The PDK used here is ASAP7 with modified .lib files: the timing, capacitance and power values were changed, while the .lef, .gds and wire RC files are unchanged. All results below are for the modified .lib, and differ from what the original PDK gives.

$ cat config.mk
export PLATFORM = asap7
export DESIGN_NAME = draw_background_frame_flat
export DESIGN_NICKNAME = d
export VERILOG_FILES = /design/src/rtl/draw_background_frame_if.sv /design/src/rtl/draw_background_frame.sv /design/src/flat_wrapper.sv
export SDC_FILE = /design/constraint.sdc
export NUM_CORES = 1
export LEC_CHECK = 0
export BC_NLDM_LIB_FILES = /design/modified/asap7sc7p5t_AO_RVT_FF_nldm_211120.lib /design/modified/asap7sc7p5t_INVBUF_RVT_FF_nldm_220122.lib /design/modified/asap7sc7p5t_OA_RVT_FF_nldm_211120.lib /design/modified/asap7sc7p5t_SIMPLE_RVT_FF_nldm_211120.lib /design/modified/asap7sc7p5t_SEQ_RVT_FF_nldm_220123.lib
export BUFFER_PORTS_ARGS = -buffer_cell BUFx4_ASAP7_75t_R
export CAP_MARGIN = 5
export CORE_MARGIN = 2.5
export CORE_UTILIZATION = 31
export CORNER = BC
export CTS_CLUSTER_DIAMETER = 5
export DETAILED_ROUTE_END_ITERATION = 8
export HOLD_SLACK_MARGIN = 10.0
export SYNTH_ARGS = -nofsm -noshare
export SYNTH_HDL_FRONTEND = slang
export SYNTH_SLANG_ARGS = --single-unit
$ cat constraint.sdc
# times in ps, capacitances in fF
create_clock -name pclk -period 296 [get_ports pclk]
set_input_delay 29.6 -clock pclk [delete_from_list [all_inputs] [get_ports pclk]]
set_output_delay 29.6 -clock pclk [all_outputs]
set_load 1 [all_outputs]
$ cat src/rtl/draw_background_frame_if.sv
// Pixel-stream bundle between the VGA timing chain and the border painter.
// The stream has no valid/ready pair: every pclk carries one pixel and the painter never stalls.
interface draw_background_frame_if;
  logic [10:0] hcount_in;
  logic [10:0] vcount_in;
  logic        hsync_in;
  logic        vsync_in;
  logic        hblnk_in;
  logic        vblnk_in;
  logic [11:0] rgb_in;
  logic        alert;
  logic [3:0]  border_en;

  logic [10:0] hcount_out;
  logic [10:0] vcount_out;
  logic        hsync_out;
  logic        vsync_out;
  logic        hblnk_out;
  logic        vblnk_out;
  logic [11:0] rgb_out;
  logic        frame_tick;

  // Flash controller visibility: state (0=NORMAL, 1=FLASH), phase and latched alert
  logic        dbg_state;
  logic        dbg_phase;
  logic        dbg_alert_q;

  modport master (
    output hcount_in, vcount_in, hsync_in, vsync_in, hblnk_in, vblnk_in,
           rgb_in, alert, border_en,
    input  hcount_out, vcount_out, hsync_out, vsync_out, hblnk_out, vblnk_out,
           rgb_out, frame_tick, dbg_state, dbg_phase, dbg_alert_q
  );

  modport slave (
    input  hcount_in, vcount_in, hsync_in, vsync_in, hblnk_in, vblnk_in,
           rgb_in, alert, border_en,
    output hcount_out, vcount_out, hsync_out, vsync_out, hblnk_out, vblnk_out,
           rgb_out, frame_tick, dbg_state, dbg_phase, dbg_alert_q
  );
endinterface

$ cat src/rtl/draw_background_frame.sv
// Border/background painter: 2-stage pipeline over the VGA stream with a
// frame-synchronous flashing side border driven by the alert input.
module draw_background_frame #(
  parameter int          H_ACTIVE     = 800,
  parameter int          V_ACTIVE     = 600,
  parameter int          BORDER       = 9,
  parameter int          FLASH_FRAMES = 30,
  parameter logic [11:0] COLOR_BORDER = 12'h888,
  parameter logic [11:0] COLOR_ALERT  = 12'hF00,
  parameter logic [11:0] COLOR_BOTTOM = 12'h000
) (
  input  logic                     pclk,
  input  logic                     rst_n,
  draw_background_frame_if.slave   bus
);

  localparam int CNT_W = $clog2(FLASH_FRAMES + 1);
  localparam logic [CNT_W-1:0] CNT_LAST    = CNT_W'(FLASH_FRAMES - 1);
  localparam logic [10:0]      TOP_END     = 11'(BORDER);
  localparam logic [10:0]      LEFT_END    = 11'(BORDER);
  localparam logic [10:0]      RIGHT_START = 11'(H_ACTIVE - BORDER);
  localparam logic [10:0]      BOT_START   = 11'(V_ACTIVE - BORDER);

  typedef enum logic {
    ST_NORMAL = 1'b0,
    ST_FLASH  = 1'b1
  } flash_state_t;

  // Stage 1
  logic [10:0] r1_hcount, r1_vcount;
  logic        r1_hsync, r1_vsync, r1_hblnk, r1_vblnk;
  logic [11:0] r1_rgb;
  logic        r1_top, r1_bottom, r1_left, r1_right;
  logic [3:0]  r1_en;
  logic        r1_edge;

  // Stage 2
  logic [10:0] r2_hcount, r2_vcount;
  logic        r2_hsync, r2_vsync, r2_hblnk, r2_vblnk;
  logic [11:0] r2_rgb;
  logic        r2_tick;

  // Flash controller
  flash_state_t     r_state, w_state_nxt;
  logic [CNT_W-1:0] r_cnt, w_cnt_nxt;
  logic             r_phase, w_phase_nxt;
  logic             r_alert_q;

  logic        w_frame_edge;
  logic [11:0] w_border_color;
  logic [11:0] w_rgb;

  assign w_frame_edge = bus.vblnk_in & ~r1_vblnk;

  always_ff @(posedge pclk or negedge rst_n) begin
    if (!rst_n) begin
      r1_hcount <= '0;
      r1_vcount <= '0;
      r1_hsync  <= 1'b0;
      r1_vsync  <= 1'b0;
      r1_hblnk  <= 1'b0;
      r1_vblnk  <= 1'b0;
      r1_rgb    <= '0;
      r1_top    <= 1'b0;
      r1_bottom <= 1'b0;
      r1_left   <= 1'b0;
      r1_right  <= 1'b0;
      r1_en     <= '0;
      r1_edge   <= 1'b0;
    end else begin
      r1_hcount <= bus.hcount_in;
      r1_vcount <= bus.vcount_in;
      r1_hsync  <= bus.hsync_in;
      r1_vsync  <= bus.vsync_in;
      r1_hblnk  <= bus.hblnk_in;
      r1_vblnk  <= bus.vblnk_in;
      r1_rgb    <= bus.rgb_in;
      r1_top    <= bus.vcount_in <  TOP_END;
      r1_bottom <= bus.vcount_in >= BOT_START;
      r1_left   <= bus.hcount_in <  LEFT_END;
      r1_right  <= bus.hcount_in >= RIGHT_START;
      r1_en     <= bus.border_en;
      r1_edge   <= w_frame_edge;
    end
  end

  // Phase only moves on a vblnk rising edge, so the colour never changes mid-picture
  assign w_border_color = r_phase ? COLOR_ALERT : COLOR_BORDER;

  always_comb begin
    w_rgb = r1_rgb;
    if (r1_hblnk | r1_vblnk)        w_rgb = 12'h000;
    else if (r1_top   & r1_en[3])   w_rgb = w_border_color;
    else if (r1_left  & r1_en[1])   w_rgb = w_border_color;
    else if (r1_right & r1_en[0])   w_rgb = w_border_color;
    else if (r1_bottom & r1_en[2])  w_rgb = COLOR_BOTTOM;
  end

  always_ff @(posedge pclk or negedge rst_n) begin
    if (!rst_n) begin
      r2_hcount <= '0;
      r2_vcount <= '0;
      r2_hsync  <= 1'b0;
      r2_vsync  <= 1'b0;
      r2_hblnk  <= 1'b0;
      r2_vblnk  <= 1'b0;
      r2_rgb    <= '0;
      r2_tick   <= 1'b0;
    end else begin
      r2_hcount <= r1_hcount;
      r2_vcount <= r1_vcount;
      r2_hsync  <= r1_hsync;
      r2_vsync  <= r1_vsync;
      r2_hblnk  <= r1_hblnk;
      r2_vblnk  <= r1_vblnk;
      r2_rgb    <= w_rgb;
      r2_tick   <= r1_edge;
    end
  end

  always_ff @(posedge pclk or negedge rst_n) begin
    if (!rst_n) begin
      r_state   <= ST_NORMAL;
      r_cnt     <= '0;
      r_phase   <= 1'b0;
      r_alert_q <= 1'b0;
    end else begin
      r_state <= w_state_nxt;
      r_cnt   <= w_cnt_nxt;
      r_phase <= w_phase_nxt;
      if (w_frame_edge) r_alert_q <= bus.alert;
    end
  end

  always_comb begin
    w_state_nxt = r_state;
    w_cnt_nxt   = r_cnt;
    w_phase_nxt = r_phase;
    if (w_frame_edge) begin
      case (r_state)
        ST_NORMAL: begin
          w_cnt_nxt   = '0;
          w_phase_nxt = 1'b0;
          if (bus.alert) w_state_nxt = ST_FLASH;
        end
        ST_FLASH: begin
          if (!bus.alert) begin
            w_state_nxt = ST_NORMAL;
            w_cnt_nxt   = '0;
            w_phase_nxt = 1'b0;
          end else if (r_cnt == CNT_LAST) begin
            w_cnt_nxt   = '0;
            w_phase_nxt = ~r_phase;
          end else begin
            w_cnt_nxt = r_cnt + 1'b1;
          end
        end
        default: begin
          w_state_nxt = ST_NORMAL;
          w_cnt_nxt   = '0;
          w_phase_nxt = 1'b0;
        end
      endcase
    end
  end

  assign bus.hcount_out  = r2_hcount;
  assign bus.vcount_out  = r2_vcount;
  assign bus.hsync_out   = r2_hsync;
  assign bus.vsync_out   = r2_vsync;
  assign bus.hblnk_out   = r2_hblnk;
  assign bus.vblnk_out   = r2_vblnk;
  assign bus.rgb_out     = r2_rgb;
  assign bus.frame_tick  = r2_tick;
  assign bus.dbg_state   = r_state;
  assign bus.dbg_phase   = r_phase;
  assign bus.dbg_alert_q = r_alert_q;

endmodule

$ cat src/flat_wrapper.sv
// flat-port wrapper written by rule: the top's interface ports become plain ports
module draw_background_frame_flat 
#(
  parameter int          H_ACTIVE     = 800,
  parameter int          V_ACTIVE     = 600,
  parameter int          BORDER       = 9,
  parameter int          FLASH_FRAMES = 30,
  parameter logic [11:0] COLOR_BORDER = 12'h888,
  parameter logic [11:0] COLOR_ALERT  = 12'hF00,
  parameter logic [11:0] COLOR_BOTTOM = 12'h000
)
  (pclk, rst_n, bus_hcount_in, bus_vcount_in, bus_hsync_in, bus_vsync_in, bus_hblnk_in, bus_vblnk_in, bus_rgb_in, bus_alert, bus_border_en, bus_hcount_out, bus_vcount_out, bus_hsync_out, bus_vsync_out, bus_hblnk_out, bus_vblnk_out, bus_rgb_out, bus_frame_tick, bus_dbg_state, bus_dbg_phase, bus_dbg_alert_q);
  draw_background_frame_if bus_i ();
  input  logic pclk;
  input  logic rst_n;
  input wire logic [$bits(bus_i.hcount_in)-1:0] bus_hcount_in;
  input wire logic [$bits(bus_i.vcount_in)-1:0] bus_vcount_in;
  input wire logic [$bits(bus_i.hsync_in)-1:0] bus_hsync_in;
  input wire logic [$bits(bus_i.vsync_in)-1:0] bus_vsync_in;
  input wire logic [$bits(bus_i.hblnk_in)-1:0] bus_hblnk_in;
  input wire logic [$bits(bus_i.vblnk_in)-1:0] bus_vblnk_in;
  input wire logic [$bits(bus_i.rgb_in)-1:0] bus_rgb_in;
  input wire logic [$bits(bus_i.alert)-1:0] bus_alert;
  input wire logic [$bits(bus_i.border_en)-1:0] bus_border_en;
  output wire logic [$bits(bus_i.hcount_out)-1:0] bus_hcount_out;
  output wire logic [$bits(bus_i.vcount_out)-1:0] bus_vcount_out;
  output wire logic [$bits(bus_i.hsync_out)-1:0] bus_hsync_out;
  output wire logic [$bits(bus_i.vsync_out)-1:0] bus_vsync_out;
  output wire logic [$bits(bus_i.hblnk_out)-1:0] bus_hblnk_out;
  output wire logic [$bits(bus_i.vblnk_out)-1:0] bus_vblnk_out;
  output wire logic [$bits(bus_i.rgb_out)-1:0] bus_rgb_out;
  output wire logic [$bits(bus_i.frame_tick)-1:0] bus_frame_tick;
  output wire logic [$bits(bus_i.dbg_state)-1:0] bus_dbg_state;
  output wire logic [$bits(bus_i.dbg_phase)-1:0] bus_dbg_phase;
  output wire logic [$bits(bus_i.dbg_alert_q)-1:0] bus_dbg_alert_q;
  assign bus_i.hcount_in = bus_hcount_in;
  assign bus_i.vcount_in = bus_vcount_in;
  assign bus_i.hsync_in = bus_hsync_in;
  assign bus_i.vsync_in = bus_vsync_in;
  assign bus_i.hblnk_in = bus_hblnk_in;
  assign bus_i.vblnk_in = bus_vblnk_in;
  assign bus_i.rgb_in = bus_rgb_in;
  assign bus_i.alert = bus_alert;
  assign bus_i.border_en = bus_border_en;
  assign bus_hcount_out = bus_i.hcount_out;
  assign bus_vcount_out = bus_i.vcount_out;
  assign bus_hsync_out = bus_i.hsync_out;
  assign bus_vsync_out = bus_i.vsync_out;
  assign bus_hblnk_out = bus_i.hblnk_out;
  assign bus_vblnk_out = bus_i.vblnk_out;
  assign bus_rgb_out = bus_i.rgb_out;
  assign bus_frame_tick = bus_i.frame_tick;
  assign bus_dbg_state = bus_i.dbg_state;
  assign bus_dbg_phase = bus_i.dbg_phase;
  assign bus_dbg_alert_q = bus_i.dbg_alert_q;
  draw_background_frame #(.H_ACTIVE(H_ACTIVE), .V_ACTIVE(V_ACTIVE), .BORDER(BORDER), .FLASH_FRAMES(FLASH_FRAMES), .COLOR_BORDER(COLOR_BORDER), .COLOR_ALERT(COLOR_ALERT), .COLOR_BOTTOM(COLOR_BOTTOM)) u_core (.pclk(pclk), .rst_n(rst_n), .bus(bus_i));
endmodule
$ cat asap7_excerpts/config.mk
# Some lines of asap7/config.mk
# A value set with ?= is a default, which the design's own settings replace.
export DONT_USE_CELLS          = *x1p*_ASAP7* *xp*_ASAP7*
export DONT_USE_CELLS          += SDF* ICG*
export PLACE_DENSITY ?= 0.60
export MIN_ROUTING_LAYER       ?= M2
export MIN_CLK_ROUTING_LAYER   ?= M4
export MAX_ROUTING_LAYER       ?= M7
$ cat asap7_excerpts/tech.lef
# Some lines of asap7/lef/asap7_tech_1x_201209.lef
LAYER M1
  TYPE ROUTING ;
  DIRECTION VERTICAL ;
  PITCH 0.036 ;
  WIDTH 0.018 ;
END M1
LAYER M2
  TYPE ROUTING ;
  DIRECTION HORIZONTAL ;
  WIDTH 0.018 ;
  PITCH 0.045 0.036 ;
END M2
LAYER M3
  TYPE ROUTING ;
  DIRECTION VERTICAL ;
  PITCH 0.036 ;
  WIDTH 0.018 ;
END M3
LAYER M4
  TYPE ROUTING ;
  DIRECTION HORIZONTAL ;
  PITCH 0.048 ;
  WIDTH 0.024 ;
END M4
LAYER M5
  TYPE ROUTING ;
  DIRECTION VERTICAL ;
  PITCH 0.048 ;
  WIDTH 0.024 ;
END M5
LAYER M6
  TYPE ROUTING ;
  DIRECTION HORIZONTAL ;
  PITCH 0.064 ;
  WIDTH 0.032 ;
END M6
LAYER M7
  TYPE ROUTING ;
  DIRECTION VERTICAL ;
  PITCH 0.064 ;
  WIDTH 0.032 ;
  TYPE ROUTING ;
  DIRECTION VERTICAL ;
END M7
# Some lines of asap7/lef/asap7sc7p5t_28_R_1x_220121a.lef
SITE asap7sc7p5t
  CLASS CORE ;
  SIZE 0.054 BY 0.270 ;
END asap7sc7p5t
$ cat asap7_excerpts/setRC.tcl
# Some lines of asap7/setRC.tcl
# kohm/um and fF/um, for estimates until the routed wires are extracted.
set_layer_rc -layer M2 -resistance 4.62311E-02 -capacitance 1.84542E-01
set_layer_rc -layer M3 -resistance 3.63251E-02 -capacitance 1.53955E-01
set_layer_rc -layer M4 -resistance 2.03083E-02 -capacitance 1.89434E-01
set_layer_rc -layer M5 -resistance 1.93005E-02 -capacitance 1.71593E-01
set_layer_rc -layer M6 -resistance 1.18619E-02 -capacitance 1.76146E-01
set_layer_rc -layer M7 -resistance 1.25311E-02 -capacitance 1.47030E-01
set_wire_rc -signal -resistance 3.23151E-02 -capacitance 1.73323E-01
set_wire_rc -clock -resistance 5.13971E-02 -capacitance 1.44549E-01
$ cat asap7_excerpts/modified/cells.lib
/* modified .lib: these are not the original PDK's values */
/* An excerpt, not the whole library; the values are the modified ones that the flow read. Cells:
   for some kinds of gate, the type with the most total area after synthesis (run 1). It also covers
   part of the worst setup path after layout (run 1). Some of that path's arcs have their delay
   table, with only the index points near the path's slews and loads. Of an arc's conditions, only
   those that set its delay on the path are kept. Further tables are examples, with their first few
   index points only. Units and nominal conditions, the same in each file, are given once.
   Everything else is left out. */
/* /design/modified/asap7sc7p5t_AO_RVT_FF_nldm_211120.lib (modified) */
library (asap7sc7p5t_AO_RVT_FF_nldm_211120) {
  delay_model : table_lookup;
  capacitive_load_unit (1,ff);
  leakage_power_unit : "1pW";
  time_unit : "1ps";
  voltage_unit : "1V";
  nom_voltage : 0.77;
  lu_table_template (delay_template_7x7_x1) {
    variable_1 : input_net_transition;
    variable_2 : total_output_net_capacitance;
  }
  cell (AO21x1_ASAP7_75t_R) {
    area : 0.08748;
    leakage_power () {
      value : 59.871;
    }
    pin (Y) {
      direction : output;
      function : "(A1 * A2) + (B)";
      max_capacitance : 46.08;
      timing () {
        related_pin : "A1";
        timing_sense : positive_unate;
        timing_type : combinational;
        cell_rise (delay_template_7x7_x1) {
          index_1 ("5, 10");
          index_2 ("0.72, 1.44");
          values ( \
            "14.3974, 17.0535", \
            "15.4226, 18.0829" \
          );
        }
      }
    }
    pin (A1) {
      direction : input;
      capacitance : 0.75021;
    }
    pin (A2) {
      direction : input;
      capacitance : 0.767349;
    }
    pin (B) {
      direction : input;
      capacitance : 0.7677;
    }
  }
}
/* /design/modified/asap7sc7p5t_INVBUF_RVT_FF_nldm_220122.lib (modified) */
library (asap7sc7p5t_INVBUF_RVT_FF_nldm_211120) {
  lu_table_template (delay_template_7x7_x1) {
    variable_1 : input_net_transition;
    variable_2 : total_output_net_capacitance;
  }
  power_lut_template (power_template_7x7_x1) {
    variable_1 : input_transition_time;
    variable_2 : total_output_net_capacitance;
  }
  cell (BUFx2_ASAP7_75t_R) {
    area : 0.0729;
    leakage_power () {
      value : 44.3591;
    }
    pin (Y) {
      direction : output;
      function : "A";
      max_capacitance : 92.16;
      timing () {
        related_pin : "A";
        timing_sense : positive_unate;
        timing_type : combinational;
        cell_rise (delay_template_7x7_x1) {
          index_1 ("5, 10");
          index_2 ("1.44, 2.88");
          values ( \
            "12.3197, 14.54", \
            "13.8, 16.0146" \
          );
        }
      }
    }
    pin (A) {
      direction : input;
      capacitance : 0.640517;
    }
  }
  cell (INVx1_ASAP7_75t_R) {
    area : 0.04374;
    leakage_power () {
      value : 28.3761;
    }
    pin (Y) {
      direction : output;
      function : "!A";
      max_capacitance : 46.08;
      internal_power () {
        related_pin : "A";
        rise_power (power_template_7x7_x1) {
          index_1 ("5, 10");
          index_2 ("0.72, 1.44, 2.88");
          values ( \
            "0.112402, 0.115764, 0.118522", \
            "0.108224, 0.110247, 0.112295" \
          );
        }
      }
    }
    pin (A) {
      direction : input;
      capacitance : 0.587996;
    }
  }
  cell (INVx6_ASAP7_75t_R) {
    area : 0.11664;
    pin (Y) {
      direction : output;
      function : "!A";
      max_capacitance : 368.64;
      timing () {
        related_pin : "A";
        timing_sense : negative_unate;
        timing_type : combinational;
        cell_rise (delay_template_7x7_x1) {
          index_1 ("20, 40, 80, 160");
          index_2 ("5.76, 11.52, 23.04");
          values ( \
            "10.9264, 15.067, 21.4802", \
            "14.4653, 19.9984, 28.3324", \
            "19.3759, 26.8037, 37.74", \
            "26.5048, 36.2688, 51.3471" \
          );
        }
      }
    }
    pin (A) {
      direction : input;
      capacitance : 3.32522;
    }
  }
}
/* /design/modified/asap7sc7p5t_OA_RVT_FF_nldm_211120.lib (modified) */
library (asap7sc7p5t_OA_RVT_FF_nldm_211120) {
  lu_table_template (delay_template_7x7_x1) {
    variable_1 : input_net_transition;
    variable_2 : total_output_net_capacitance;
  }
  cell (OA21x2_ASAP7_75t_R) {
    area : 0.10206;
    leakage_power () {
      value : 101.818;
    }
    pin (Y) {
      direction : output;
      function : "(A1 * B) + (A2 * B)";
      max_capacitance : 92.16;
      timing () {
        related_pin : "A1";
        timing_sense : positive_unate;
        timing_type : combinational;
        cell_rise (delay_template_7x7_x1) {
          index_1 ("5, 10, 20");
          index_2 ("1.44, 2.88");
          values ( \
            "15.6223, 18.15", \
            "17.0821, 19.6103", \
            "19.8808, 22.383" \
          );
        }
      }
    }
    pin (A1) {
      direction : input;
      capacitance : 0.785313;
    }
    pin (A2) {
      direction : input;
      capacitance : 0.823582;
    }
    pin (B) {
      direction : input;
      capacitance : 0.808128;
    }
  }
}
/* /design/modified/asap7sc7p5t_SIMPLE_RVT_FF_nldm_211120.lib (modified) */
library (asap7sc7p5t_SIMPLE_RVT_FF_nldm_250407) {
  lu_table_template (delay_template_7x7) {
    variable_1 : input_net_transition;
    variable_2 : total_output_net_capacitance;
  }
  power_lut_template (power_template_7x7) {
    variable_1 : input_transition_time;
    variable_2 : total_output_net_capacitance;
  }
  cell (AND2x4_ASAP7_75t_R) {
    area : 0.1458;
    pin (Y) {
      direction : output;
      function : "(A * B)";
      max_capacitance : 184.32;
      timing () {
        related_pin : "B";
        timing_sense : positive_unate;
        timing_type : combinational;
        cell_rise (delay_template_7x7) {
          index_1 ("10, 20");
          index_2 ("2.88, 5.76, 11.52");
          values ( \
            "23.2595, 26.9976, 33.471", \
            "27.1267, 30.8869, 37.3582" \
          );
        }
      }
    }
    pin (A) {
      direction : input;
      capacitance : 1.28625;
    }
    pin (B) {
      direction : input;
      capacitance : 1.23952;
    }
  }
  cell (AND3x1_ASAP7_75t_R) {
    area : 0.08748;
    cell_leakage_power : 31.5963;
    leakage_power () {
      value : 31.5963;
    }
    pin (Y) {
      direction : output;
      function : "(A * B * C)";
      max_capacitance : 46.08;
    }
    pin (A) {
      direction : input;
      capacitance : 0.744787;
    }
    pin (B) {
      direction : input;
      capacitance : 0.69819;
    }
    pin (C) {
      direction : input;
      capacitance : 0.735775;
    }
  }
  cell (NAND2x2_ASAP7_75t_R) {
    area : 0.1458;
    cell_leakage_power : 84.7073;
    leakage_power () {
      value : 84.7073;
    }
    pin (Y) {
      direction : output;
      function : "(!A) + (!B)";
      max_capacitance : 92.16;
      timing () {
        related_pin : "B";
        timing_sense : negative_unate;
        timing_type : combinational;
        cell_fall (delay_template_7x7) {
          index_1 ("20, 40, 80");
          index_2 ("5.76, 11.52, 23.04");
          values ( \
            "15.1028, 21.7926, 34.4561", \
            "18.9865, 27.6026, 41.1283", \
            "23.5425, 35.0188, 52.5929" \
          );
        }
      }
    }
    pin (A) {
      direction : input;
      capacitance : 2.0781;
    }
    pin (B) {
      direction : input;
      capacitance : 2.19954;
    }
  }
  cell (NOR2x1_ASAP7_75t_R) {
    area : 0.08748;
    cell_leakage_power : 29.8174;
    leakage_power () {
      value : 29.8174;
    }
    pin (Y) {
      direction : output;
      function : "(!A * !B)";
      max_capacitance : 46.08;
      timing () {
        related_pin : "A";
        timing_sense : negative_unate;
        timing_type : combinational;
        cell_rise (delay_template_7x7) {
          index_1 ("5, 10");
          index_2 ("0.72, 1.44, 2.88");
          values ( \
            "6.52121, 8.33682, 11.8879", \
            "7.69256, 9.56612, 13.135" \
          );
        }
      }
      internal_power () {
        related_pin : "B";
        rise_power (power_template_7x7) {
          index_1 ("5, 10, 20");
          index_2 ("0.72, 1.44");
          values ( \
            "0.413772, 0.423334", \
            "0.40314, 0.41107", \
            "0.401261, 0.405285" \
          );
        }
      }
    }
    pin (A) {
      direction : input;
      capacitance : 1.30733;
    }
    pin (B) {
      direction : input;
      capacitance : 1.32503;
    }
  }
  cell (OR3x1_ASAP7_75t_R) {
    area : 0.08748;
    cell_leakage_power : 60.4296;
    leakage_power () {
      value : 60.4296;
    }
    pin (Y) {
      direction : output;
      function : "(A) + (B) + (C)";
      max_capacitance : 46.08;
      timing () {
        related_pin : "A";
        timing_sense : positive_unate;
        timing_type : combinational;
        cell_rise (delay_template_7x7) {
          index_1 ("5, 10, 20");
          index_2 ("0.72, 1.44, 2.88");
          values ( \
            "13.6802, 16.5306, 21.8731", \
            "15.6073, 18.4613, 23.8142", \
            "18.2396, 21.1347, 26.5609" \
          );
        }
      }
    }
    pin (A) {
      direction : input;
      capacitance : 0.738675;
    }
    pin (B) {
      direction : input;
      capacitance : 0.692901;
    }
    pin (C) {
      direction : input;
      capacitance : 0.730283;
    }
  }
  cell (TIEHIx1_ASAP7_75t_R) {
    area : 0.04374;
    cell_leakage_power : 0.492962;
    leakage_power () {
      value : 0.492962;
    }
    pin (H) {
      direction : output;
      function : "1";
    }
  }
  cell (XNOR2x1_ASAP7_75t_R) {
    area : 0.17496;
    cell_leakage_power : 89.9543;
    leakage_power () {
      value : 89.9543;
    }
    pin (Y) {
      direction : output;
      function : "(A * B) + (!A * !B)";
      max_capacitance : 46.08;
      timing () {
        related_pin : "B";
        timing_sense : positive_unate;
        timing_type : combinational;
        when : "A";
        cell_rise (delay_template_7x7) {
          index_1 ("20, 40");
          index_2 ("0.72, 1.44, 2.88");
          values ( \
            "17.3089, 18.7949, 21.3226", \
            "19.9101, 21.4245, 24.0051" \
          );
        }
      }
    }
    pin (A) {
      direction : input;
      capacitance : 1.46266;
    }
    pin (B) {
      direction : input;
      capacitance : 1.47834;
    }
  }
}
/* /design/modified/asap7sc7p5t_SEQ_RVT_FF_nldm_220123.lib (modified) */
library (asap7sc7p5t_SEQ_RVT_FF_nldm_220123) {
  lu_table_template (delay_template_7x7) {
    variable_1 : input_net_transition;
    variable_2 : total_output_net_capacitance;
  }
  power_lut_template (passive_power_template_7x1) {
    variable_1 : input_transition_time;
  }
  cell (DFFASRHQNx1_ASAP7_75t_R) {
    area : 0.37908;
    leakage_power () {
      value : 131.563;
    }
    pin (QN) {
      direction : output;
      function : "IQN";
      max_capacitance : 46.08;
      timing () {
        related_pin : "CLK";
        timing_sense : non_unate;
        timing_type : rising_edge;
        cell_rise (delay_template_7x7) {
          index_1 ("5, 10, 20");
          index_2 ("2.88, 5.76, 11.52");
          values ( \
            "61.1231, 73.8981, 95.6292", \
            "63.1401, 75.9124, 97.6924", \
            "66.7143, 79.4905, 101.262" \
          );
        }
      }
    }
    pin (CLK) {
      direction : input;
      capacitance : 0.452837;
      internal_power () {
        when : "(!D * !RESETN * !SETN * !QN)";
        rise_power (passive_power_template_7x1) {
          index_1 ("5, 10, 20");
          values ( \
            "0.16725, 0.16483, 0.162486" \
          );
        }
      }
    }
    pin (D) {
      direction : input;
      capacitance : 0.561086;
    }
    pin (RESETN) {
      direction : input;
      capacitance : 0.722618;
    }
    pin (SETN) {
      direction : input;
      capacitance : 1.04801;
    }
    ff (IQN,IQNN) {
      clear : "!SETN";
      clocked_on : "CLK";
      next_state : "!D";
      preset : "!RESETN";
    }
  }
}
(results with the modified .lib)
Word-level counts from Yosys, hierarchy flattened
Cells that the tools add are included.

Register bits after elaboration: 94. Bits of input ports: 45. Output and inout port bits: 42. Logic and storage cells: 55.

$add $sub $neg: 1. $lt $le $gt $ge: 4. Equality and inequality tests: 2. Muxes and demuxes: 13. Bitwise operators: 9. Reductions and logical operators: 1.

Operators by type and width (number): 12-bit 2-to-1 mux (5); 11-bit by 10-bit >= comparator with 1-bit output, second input constant (2); 11-bit by 4-bit < comparator with 1-bit output, second input constant (2); 11-bit 2-to-1 mux (1); 5-bit 2-to-1 mux (2); 5-bit one-hot mux with 2 select lines (1); 5-bit by 1-bit adder with 5-bit output, second input constant (1); 1-bit AND (5); 5-bit equality test, second input constant (1); 1-bit 2-to-1 mux (3); 3-bit inequality test, second input constant (1); 1-bit inverter (3); 1-bit one-hot mux with 2 select lines (1); 2-bit AND reduction (1); 1-bit OR (1).

Longest topological paths before layout
Gate-level depths: netlist (run 1).

Depth in word-level cells: 6. Depth in mapped cells: 5. Gate-level depth less buffers: 5.

Worst setup path before layout (run 1)
No wires, ideal clock.

Path kind: flip-flop to flip-flop. From: register u_core.r1_vblnk. To: register u_core.r_cnt[4]. Library setup time: 19.5 ps. Arrival: 200.9 ps. Required time: 276.5 ps. Slack: 75.6 ps. Cell stages (with the launch flop): 6. Path buffers: 0. Period minus slack after synthesis: 220.4 ps. Cells stage by stage: DFFASRHQNx1 > NAND2x2 > INVx6 > AND4x2 > XNOR2x1 > AND2x4.

Word-level cells in the longest chain between the ends: 2.

Ends and longest elaborated chain: start, declared (RTL line draw_background_frame.sv:31) `logic r1_hsync, r1_vsync, r1_hblnk, r1_vblnk;`; start signal, assigned (RTL line draw_background_frame.sv:76) `r1_vblnk <= bus.vblnk_in;`; 1-bit inverter (RTL line draw_background_frame.sv:53) `assign w_frame_edge = bus.vblnk_in & ~r1_vblnk;`; 1-bit AND (RTL line draw_background_frame.sv:53); net u_core.w_frame_edge (RTL line draw_background_frame.sv:49) `logic w_frame_edge;`; end signal, assigned (RTL line draw_background_frame.sv:129) `r_cnt <= w_cnt_nxt;`; end, declared (RTL line draw_background_frame.sv:45) `logic [CNT_W-1:0] r_cnt, w_cnt_nxt;`.

The timed path passes the listed nets, and every way through them passes these cells. A chain may end at the register's enable or synchronous reset.

Worst setup path after layout (run 1)
Same ends and word-level chain as after synthesis.

The excerpt's cells in the synthesized netlist (run 1)
Cells by type: DFFASRHQNx1 (number 93, area 35.254 um2); INVx1 (number 75, area 3.280 um2); NOR2x1 (number 13, area 1.137 um2); AO21x1 (number 12, area 1.050 um2); AND3x1 (number 6, area 0.525 um2); OR3x1 (number 6, area 0.525 um2); OA21x2 (number 3, area 0.306 um2); XNOR2x1 (number 1, area 0.175 um2); AND2x4 (number 1, area 0.146 um2); BUFx2 (number 2, area 0.146 um2); NAND2x2 (number 1, area 0.146 um2); INVx6 (number 1, area 0.117 um2); TIEHIx1 (number 1, area 0.044 um2); types not in the excerpt (15) (number 23, area 2.624 um2); total (number 238, area 45.475 um2).

Cell delays on the worst setup path of the routed design (run 1)
Extracted parasitics: loads include the wires, and delays are computed at the effective capacitance, not at the whole load.

Path kind: flip-flop to flip-flop. Launch clock arrival: 45.7 ps.

Arcs: DFFASRHQNx1 (pins CLK -> QN, transitions rise -> rise, wire delay to the input 0.0 ps, slew at the input 17.0 ps, fanout 7, load capacitance 7.22 fF, cell delay 83.8 ps, arrival at the output 129.4 ps); NAND2x2 (pins B -> Y, transitions rise -> fall, wire delay to the input 0.4 ps, slew at the input 70.5 ps, fanout 7, load capacitance 8.73 fF, cell delay 27.6 ps, arrival at the output 157.4 ps); INVx6 (pins A -> Y, transitions fall -> rise, wire delay to the input 1.0 ps, slew at the input 40.8 ps, fanout 5, load capacitance 3.81 fF, cell delay 12.6 ps, arrival at the output 171.0 ps); AND4x2 (pins C -> Y, transitions rise -> rise, wire delay to the input 0.3 ps, slew at the input 14.9 ps, fanout 2, load capacitance 3.21 fF, cell delay 47.0 ps, arrival at the output 218.2 ps); XNOR2x1 (pins B -> Y, transitions rise -> rise, wire delay to the input 0.2 ps, slew at the input 26.4 ps, fanout 1, load capacitance 1.32 fF, cell delay 19.4 ps, arrival at the output 237.8 ps); AND2x4 (pins B -> Y, transitions rise -> rise, wire delay to the input 0.1 ps, slew at the input 19.7 ps, fanout 1, load capacitance 0.65 fF, cell delay 24.1 ps, arrival at the output 262.0 ps).

Arrival: 262.0 ps. Required time: 324.8 ps. Slack: 62.8 ps.

(results with the modified .lib)
==> impl_metrics.py, run 1 <==
metrics = {
    "worst_setup_path": {
        "r2r_start": "u_core.r1_vblnk",
        "startpoint": "u_core.r1_vblnk",
        "category_of_the_most_critical_setup_path": "reg2reg",
        "endpoint_kind": "flop",
        "capture_point_of_the_worst_reg_to_reg_path": "u_core.r_cnt[4]",
        "worst_ep_arrival_time_ps": 262,
        "worst-r2r-setup-slack_ps": 63,
        "worst-path-max-fanout": 7,
        "reg2reg_depth": 5,
        "cp.required_ps": 325,
        "setup.worst_path.start_class": "flop",
    },
    "cells_and_area": {
        "num-nets-final": 599,
        "highest_count_cells_in_the_layout_ignoring_fill_and_taps": "BUFx2 (129), BUFx4 (95), DFFASRHQNx1 (93), TIEHIx1 (93), INVx1 (77)",
        "area_growth_syn_to_layout_pct": 57.84,
        "num_antenna_cells": 0,
        "layout_commonest_cell": "BUFx2",
        "final_layout_size_suffix_gt1_share_pct": 44.01,
        "final-instance-count-excl-fill": 647,
    },
    "sta": {
        "hold_violations": 0,
        "final.period_utilization_pct": 78.78,
        "final.setup.tns_ps": 0,
        "drv_slew": 0,
        "fin_crit_ps": 233.2,
        "clock-skew-final_ps": 2.907,
        "grt_setup_unrepaired": "false",
        "highest_achievable_clock_rate_ghz": 4.288,
        "tightest_slew_ps": 155.1,
        "worst_hold_slack_ps": 14.54,
        "setup_viol_count_final": 0,
        "max_slew_margin_pct": 51.55,
    },
    "global_route": {
        "global_route.overflow_total": 0,
        "maximum_number_of_pins_on_one_net_before_global_route_repair": 94,
        "groute.layer.m4.usage_pct": 2.289,
        "globalRoutem3Util_pct": 8.014,
        "grt_use_total_pct": 3.915,
        "grt_pass1_vias": 3001,
        "grt.m2_usage_pct": 6.342,
        "global_route_wire_length_before_repair_um": 1447,
        "grt_most_used_layer": "M3",
    },
    "route": {
        "detailroute.via_count": 3088,
        "vias_per_cell": 4.773,
        "drt.antenna.violating_nets": 0,
        "drt-wirelength-per-cell_um": 1.445,
        "postRouteWirelength_um": 935,
        "drt-initial-drc-count": 60,
        "drc_errors": 0,
        "dr.pass1.iters": 3,
    },
    "power": {
        "vdd.ir_drop.worst_mv": 2.580,
        "pwr_density_cell_nw_per_um2": 7889,
        "static_leakage_nw": 18.65,
    },
    "clocking": {
        "cts.repair_timing.setup_buffer_count": 0,
        "clockBufferDepth": 2,
        "tritoncts.num_buffers": 9,
        "cts_hold_buffers": 104,
        "clock_transition_at_the_register_clock_pins_on_the_worst_setup_and_hold_paths_after_cts_ps": 18,
        "ctsRootBufferMaster": "BUFx4",
        "cts_max_level": 3,
        "clock-sinks": 93,
        "clkLatencyLatePin_ps": 46,
        "tritoncts": "done",
        "postCtsResizedCells": 0,
    },
    "placed_design": {
        "gp_routability_congestion": 0.5260,
        "detailedPlacementHpwl_um": 677.2,
        "numPortBuffers": 86,
        "numPlacedInstances": 502,
    },
    "logic_synthesis": {
        "synth.yosys.warnings": 1,
        "synth_seq_area_share_pct": 77.52,
        "avgSynthCellArea_um2": 0.1911,
        "syn-instance-count": 238,
        "mappedNetlistArea_um2": 45.48,
        "synth_cell_types": 28,
        "synth-seq-cells": 93,
    },
    "min_path": {
        "hp-class": "in2reg",
        "hold_end": "u_core.r1_rgb[3]",
        "worst_hold_path.num_cells": 4,
        "min_from": "bus_rgb_in[3]",
    },
    "flow_run": {
        "max_cap_violations": 0,
    },
    "floorplanning": {
        "initial_core_utilization_pct": 31.79,
        "die_width_um": 17.11,
        "fp.dieH_um": 17.11,
        "placeableCoreArea_um2": 143.1,
        "die_area_um2": 292.8,
        "ios": 87,
        "cell_rows": 44,
    },
    "run_status": {
        "status": "finished, final reports clean",
    },
}
## worst max-delay path by stage
stage / endpoint / slack, ps / depth (start not counted)
finish: u_core.r_cnt[4] / 63 / 5
global route: u_core.r_cnt[4] / 57 / 5
CTS: u_core.r_cnt[4] / 64 / 5
detailed placement: u_core.r_cnt[4] / 67 / 5
global placement: u_core.r_cnt[4] / 71 / 5
floorplan: u_core.r_cnt[4] / 76 / 5
## layout make-up
| class | count | area (µm²) |
|---|---|---|
| Fill cell | 675 | 71.28 |
| Sequential cell | 93 | 35.25 |
| Timing Repair Buffer | 215 | 18.18 |
| Multi-Input combinational cell | 66 | 6.634 |
| Tie cell | 93 | 4.068 |
| Inverter | 76 | 3.397 |
| Tap cell | 88 | 2.566 |
| Clock buffer | 12 | 1.414 |
| Clock inverter | 4 | 0.2624 |
## through the flow
stage	area, µm²	total power, mW	utilization, %	setup WS, ps
final	71.78	0.5662	50.17	62.80
after global placement	60.70	0.2859	42.43	70.71
after global routing	71.78	0.5926	50.17	56.64
after CTS	69.95	0.5661	48.90	64.11
after floorplan	49.50	0.2341	-	75.60
after detailed placement	60.70	0.2872	42.43	67.46
## metal layers
layer	part of all wire, %	wire [µm]
M7	0	0
M5	7.3	68
M2	30	285
M4	10	94
M6	0	0
M3	52	486
## worst max-delay path, cell delays in order (launching register included)
cell         delay [ps]
DFFASRHQNx1          84
NAND2x2              28
INVx6                13
AND4x2               47
XNOR2x1              19
AND2x4               24
## logic make-up after synthesis
family,after synthesis,synth area share (%)
flip-flops,93,77.52
buffers and inverters,78,7.791
other,1,0.09618
XOR/XNOR,1,0.3847
AO/OA/AOI/OAI,24,5.547
AND/OR/NAND/NOR,41,8.657
## registers in the layout (all words and copies together) (netlist names), 4 cells and up
| name | flops |
|---|---|
| u_core.bus.hcount_out | 11 |
| u_core.bus.rgb_out | 12 |
| u_core.bus.vcount_out | 11 |
| u_core.r1_en | 4 |
| u_core.r1_hcount | 11 |
| u_core.r1_rgb | 12 |
| u_core.r1_vcount | 11 |
| u_core.r_cnt | 5 |
## cells in the mapped netlist (all sizes together)
cell / n / share of area [%]
OR4: 3 / 0.74
XNOR2: 1 / 0.38
DFFASRHQN: 93 / 78
NAND2: 2 / 0.51
OA211: 1 / 0.26
OA222: 1 / 0.38
INV: 76 / 7.5
OA22: 1 / 0.32
OR2: 2 / 0.38
AND2: 3 / 0.71
OR5: 2 / 0.51
TIEHI: 1 / 0.096
OA21: 3 / 0.67
AND5: 1 / 0.26
AND4: 3 / 0.74
AOI21: 3 / 0.77
NOR2: 13 / 2.5
OR3: 6 / 1.2
BUF: 2 / 0.32
AND3: 6 / 1.2
AO21: 12 / 2.3
AO22: 2 / 0.58
OAI21: 1 / 0.26
## power breakdown
part	internal (mW)	total, mW	switching (mW)
sequential	0.187	0.197	0.0100
combinational	0.0641	0.120	0.0556
clock	0.107	0.249	0.142
total	0.358	0.566	0.208
Note: power is estimated with default switching activity, not from simulation.
==> inputs of run 2 (changes only) <==
- clock period: 296 -> 200 ps (I/O delays scaled with it)
(results with the modified .lib)
==> impl_metrics.py, run 2 (synthesis results as in run 1) <==
metrics = {
    "worst_setup_path": {
        "reg2reg_depth": 3,
        "worst_ep_arrival_time_ps": 241,
        "cp_cell_sequence": "OR5x1, AO21x1, AND2x2",
        "worst_path_largest_cell_delay_ps": 66,
        "endpoint_kind": "flop",
        "worst-path-max-fanout": 4,
        "capture_point_of_the_worst_reg_to_reg_path": "u_core.r_cnt[3]",
        "setup.worst_path.start_class": "flop",
        "r2r_start": "u_core.r_cnt[4]",
        "category_of_the_most_critical_setup_path": "reg2reg",
        "cp.required_ps": 243,
        "worst-r2r-setup-slack_ps": 2,
        "cp_num_buf_inv": 0,
        "timing.critical_path.max_delay_family": "simple AND/OR/NAND/NOR gates",
        "crit_slowest_cell": "DFFASRHQNx1",
    },
    "sta": {
        "fin_crit_ps": 198.2,
        "final.period_utilization_pct": 99.10,
        "highest_achievable_clock_rate_ghz": 5.046,
        "final.setup.tns_ps": 0,
        "setup_viol_count_final": 0,
        "post-route-worst-setup-slack_ps": 1.805,
        "clock-skew-final_ps": 2.611,
        "hold_violations": 0,
        "drv_slew": 0,
        "grt_setup_unrepaired": "true",
        "tightest_slew_ps": 206.0,
        "max_slew_margin_pct": 35.64,
    },
    "clocking": {
        "clockBufferDepth": 2,
        "tritoncts.num_buffers": 9,
        "clock-sinks": 93,
        "clock_transition_at_the_register_clock_pins_on_the_worst_setup_and_hold_paths_after_cts_ps": 18,
        "ctsRootBufferMaster": "BUFx4",
        "postCtsResizedCells": 0,
        "clkLatencyLatePin_ps": 46,
        "cts_max_level": 3,
        "tritoncts": "done",
    },
    "power": {
        "pwr_density_cell_nw_per_um2": 11350,
        "vdd.ir_drop.worst_mv": 3.624,
        "internal-power_uw": 537.7,
        "sequentialPowerShare_pct": 33.6,
        "static_leakage_nw": 20.32,
        "clock_network_power_share_pct": 42.6,
        "combinational_power_share_pct": 23.8,
        "switchingPower_uw": 325.1,
        "power_uw": 862.8,
        "switching_share_pct": 37.68,
    },
    "global_route": {
        "grt_use_total_pct": 4.136,
        "grt_most_used_layer": "M3",
        "globalRoutem3Util_pct": 8.435,
        "global_route_wire_length_before_repair_um": 1537,
        "grt_pass1_vias": 3142,
        "groute.layer.m4.usage_pct": 2.565,
        "grt.m2_usage_pct": 6.758,
        "global_route.overflow_total": 0,
        "maximum_number_of_pins_on_one_net_before_global_route_repair": 74,
    },
    "placed_design": {
        "dpl-instance-area_um2": 61.22,
        "detailedPlacementHpwl_um": 678.2,
        "numPortBuffers": 86,
        "placement.setup.worst_slack_ps": -3.559,
        "gp_routability_congestion": 0.5319,
    },
    "cells_and_area": {
        "highest_count_cells_in_the_layout_ignoring_fill_and_taps": "BUFx2 (174), BUFx4 (95), DFFASRHQNx1 (93), TIEHIx1 (93), INVx1 (75)",
        "register_area_um2": 35.25,
        "final_layout_size_suffix_gt1_share_pct": 49.43,
        "num_antenna_cells": 0,
        "fill_cell_instance_count_of_the_final_layout": 685,
        "finalInstanceArea_um2": 76.02,
        "multi_input_area_um2": 6.634,
        "area_growth_syn_to_layout_pct": 67.17,
        "num-nets-final": 655,
        "layout_commonest_cell": "BUFx2",
    },
    "min_path": {
        "hp-class": "in2reg",
        "hold_end": "u_core.r1_vsync",
        "worst_hold_path.num_cells": 5,
        "min_from": "bus_vsync_in",
    },
    "route": {
        "postRouteWirelength_um": 1009,
        "dr.pass1.iters": 3,
        "drc_errors": 0,
        "drt-initial-drc-count": 109,
        "drt.antenna.violating_nets": 0,
        "vias_per_cell": 4.734,
        "detailroute.via_count": 3328,
        "drt-wirelength-per-cell_um": 1.435,
    },
    "floorplanning": {
        "die_width_um": 17.11,
        "initial_core_utilization_pct": 31.79,
        "ios": 87,
        "die_area_um2": 292.8,
        "cell_rows": 44,
        "fp.dieH_um": 17.11,
        "placeableCoreArea_um2": 143.1,
    },
    "run_status": {
        "status": "finished, final reports clean",
    },
    "flow_run": {
        "max_cap_violations": 0,
    },
}
[run 2: stage by stage]
stage                     util, %  hold slack [ps]  cells
final                       53.14            16.81    703
after global routing        53.14            13.24    703
after CTS                   49.43           -7.861    631
after detailed placement    42.79            22.68    508
after global placement      42.79            22.67    508
after floorplan                 -           -2.312    330
[run 2: worst min-delay path: cells and delay by family]
| family | cells | cell delay [ps] |
|---|---|---|
| buffers and inverters | 5 | 61 |
[run 2: layer usage]
metal | share of wire [%] | wire length, µm | vias to the layer above
M2 | 30 | 307 | 1733
M5 | 6.9 | 70 | 0
M6 | 0 | 0 | 0
M1 | - | - | 1353
M3 | 51 | 513 | 186
M7 | 0 | 0 | -
M4 | 12 | 117 | 56
[run 2: repair_timing]
| item | 4_1_cts | 5_1_grt |
|---|---|---|
| endpoints found under the setup margin | 3 | 2 |
| pin swaps | 0 | 1 |
| hold endpoints to repair | 141 | 34 |
| hold buffers | 106 | 68 |
| setup buffers | 1 | 4 |
[run 2: final cells by class]
type / count / area share, %
clock buffer: 11 / 1.669
multi-input combinational: 66 / 8.727
tap: 88 / 3.376
tie: 93 / 5.351
sequential: 93 / 46.38
inverter: 76 / 4.469
timing repair buffer: 271 / 29.50
clock inverter: 5 / 0.5370
[run 2: how the worst max path moves through the flow]
stage | startpoint | end | depth (start not counted)
2_1_floorplan | u_core.r1_vblnk | u_core.r_cnt[4] | 5
3_3_place_gp | u_core.r_cnt[1] | u_core.r_cnt[3] | 4
3_5_place_dp | u_core.r_cnt[1] | u_core.r_cnt[3] | 4
4_1_cts | u_core.r1_vblnk | u_core.r_cnt[4] | 5
5_1_grt | u_core.r_cnt[4] | u_core.r_cnt[3] | 3
6_report | u_core.r_cnt[4] | u_core.r_cnt[3] | 3
[run 2: power by group through the flow]
stage	logic [mW]	clock network [mW]	registers (mW)
after global routing	0.218	0.394	0.291
after detailed placement	0.132	0	0.298
after floorplan	0.0494	0	0.297
after CTS	0.176	0.376	0.290
after global placement	0.131	0	0.297
final	0.205	0.368	0.290
==> inputs of run 3 (changes only) <==
- CORE_UTILIZATION: 31 -> 30
(results with the modified .lib)
==> impl_metrics.py, run 3 (synthesis results as in run 1) <==
metrics = {
    "run_status": {
        "status": "finished, final reports clean",
    },
    "cells_and_area": {
        "layout_commonest_cell": "BUFx2",
        "num-nets-final": 654,
        "num_antenna_cells": 0,
        "area_growth_syn_to_layout_pct": 66.59,
        "multi_input_area_um2": 6.634,
        "final-instance-count-excl-fill": 701,
        "final_core_utilization_pct": 52.02,
        "finalInstanceArea_um2": 75.76,
        "highest_count_cells_in_the_layout_ignoring_fill_and_taps": "BUFx2 (175), BUFx4 (95), DFFASRHQNx1 (93), TIEHIx1 (93), INVx1 (78)",
        "final_layout_size_suffix_gt1_share_pct": 48.78,
        "register_area_um2": 35.25,
        "fill_cell_instance_count_of_the_final_layout": 699,
    },
    "placed_design": {
        "numPortBuffers": 86,
        "numPlacedInstances": 509,
        "detailedPlacementHpwl_um": 691.3,
        "dpl-instance-area_um2": 61.31,
        "gp_routability_congestion": 0.5339,
        "placement.setup.worst_slack_ps": 2.143,
    },
    "worst_setup_path": {
        "worst_ep_arrival_time_ps": 239,
        "worst-r2r-setup-slack_ps": 4,
        "setup.worst_path.start_class": "flop",
        "category_of_the_most_critical_setup_path": "reg2reg",
        "endpoint_kind": "flop",
        "worst-path-max-fanout": 4,
        "cp.required_ps": 243,
    },
    "route": {
        "postRouteWirelength_um": 1033,
        "vias_per_cell": 4.775,
        "drt-initial-drc-count": 39,
        "drt.antenna.violating_nets": 0,
        "m2_routed_wirelength_after_detailed_routing_um": 309,
        "drt-wirelength-per-cell_um": 1.474,
        "detailroute.via_count": 3347,
        "routed-wl-m3_um": 534,
        "dr.pass1.iters": 4,
        "m4_length_um": 110,
        "drc_errors": 0,
    },
    "floorplanning": {
        "ios": 87,
        "fp.dieH_um": 17.31,
        "cell_rows": 44,
        "die_area_um2": 299.7,
        "placeableCoreArea_um2": 145.6,
        "die_width_um": 17.31,
        "initial_core_utilization_pct": 31.23,
    },
    "power": {
        "pwr_density_cell_nw_per_um2": 11190,
        "vdd.ir_drop.worst_mv": 3.710,
        "power_uw": 847.6,
        "static_leakage_nw": 20.08,
    },
    "clocking": {
        "tritoncts": "done",
        "cts_max_level": 3,
        "postCtsResizedCells": 0,
        "tritoncts.num_buffers": 9,
        "clkLatencyLatePin_ps": 45,
        "ctsRootBufferMaster": "BUFx4",
        "clock-sinks": 93,
        "clock_transition_at_the_register_clock_pins_on_the_worst_setup_and_hold_paths_after_cts_ps": 17,
        "clockBufferDepth": 2,
    },
    "global_route": {
        "global_route_wire_length_before_repair_um": 1538,
        "grt_pass1_vias": 3211,
        "maximum_number_of_pins_on_one_net_before_global_route_repair": 76,
        "global_route.overflow_total": 0,
        "grt_use_total_pct": 4.050,
    },
    "sta": {
        "max_slew_margin_pct": 33.87,
        "final.period_utilization_pct": 98.13,
        "grt_setup_unrepaired": "false",
        "clock-skew-final_ps": 2.440,
        "worst_hold_slack_ps": 17.55,
        "fin_crit_ps": 196.3,
        "hold_violations": 0,
        "setup_viol_count_final": 0,
        "tightest_slew_ps": 211.6,
        "post-route-worst-setup-slack_ps": 3.734,
        "final.setup.tns_ps": 0,
        "drv_slew": 0,
        "highest_achievable_clock_rate_ghz": 5.095,
    },
    "flow_run": {
        "max_cap_violations": 0,
    },
    "min_path": {
        "hp-class": "in2reg",
    },
}
[run 3: final cells by class]
type,count,share of cell area [%]
inverter,76,4.484
multi-input combinational,66,8.757
timing repair buffer,270,29.46
tie,93,5.370
clock inverter,3,0.1732
clock buffer,12,1.828
tap,88,3.387
sequential,93,46.54
[run 3: where the power goes]
group / internal (mW) / switching [mW] / total (mW) / leakage, nW
combinational: 0.113 / 0.0918 / 0.204 / 12.1
sequential: 0.277 / 0.0131 / 0.290 / 7.40
clock: 0.151 / 0.202 / 0.353 / 0.603
total: 0.540 / 0.307 / 0.848 / 20.1
[run 3: path summary, 6_finish.rpt]
kind                                startpoint                  endpoint  depth (start not counted)
min in group asynchronous                rst_n           u_core.r1_en[2]                          5
setup / recovery               u_core.r_cnt[3]           u_core.r_cnt[3]                          3
hold / removal                       bus_alert    u_core.bus.dbg_alert_q                          4
hold reg to reg            u_core.r1_vcount[1]  u_core.bus.vcount_out[1]                          1
setup reg to reg               u_core.r_cnt[3]           u_core.r_cnt[3]                          3
max in group asynchronous                rst_n          u_core.r1_rgb[2]                          5
[run 3: what timing repair did]
action                                 in CTS  in global routing
endpoints found under the hold margin     141                 34
hold buffers                              107                 68
setup buffers                               0                  2
setup endpoints to repair                   0                  4
[run 3: layer usage]
| metal | share of wire (%) | vias up | global-route usage [%] |
|---|---|---|---|
| M6 | 0 | 0 | 0 |
| M3 | 52 | 169 | 8.437 |
| M2 | 30 | 1768 | 6.633 |
| M4 | 11 | 61 | 2.073 |
| M7 | 0 | - | 0 |
| M5 | 7.6 | 0 | 2.732 |
| M1 | - | 1349 | - |
[run 3: critical path, stage by stage (launching register included)]
cell and delay, ps:
DFFASRHQNx1 68, OR5x1 59, AO21x1 34, AND2x2 31
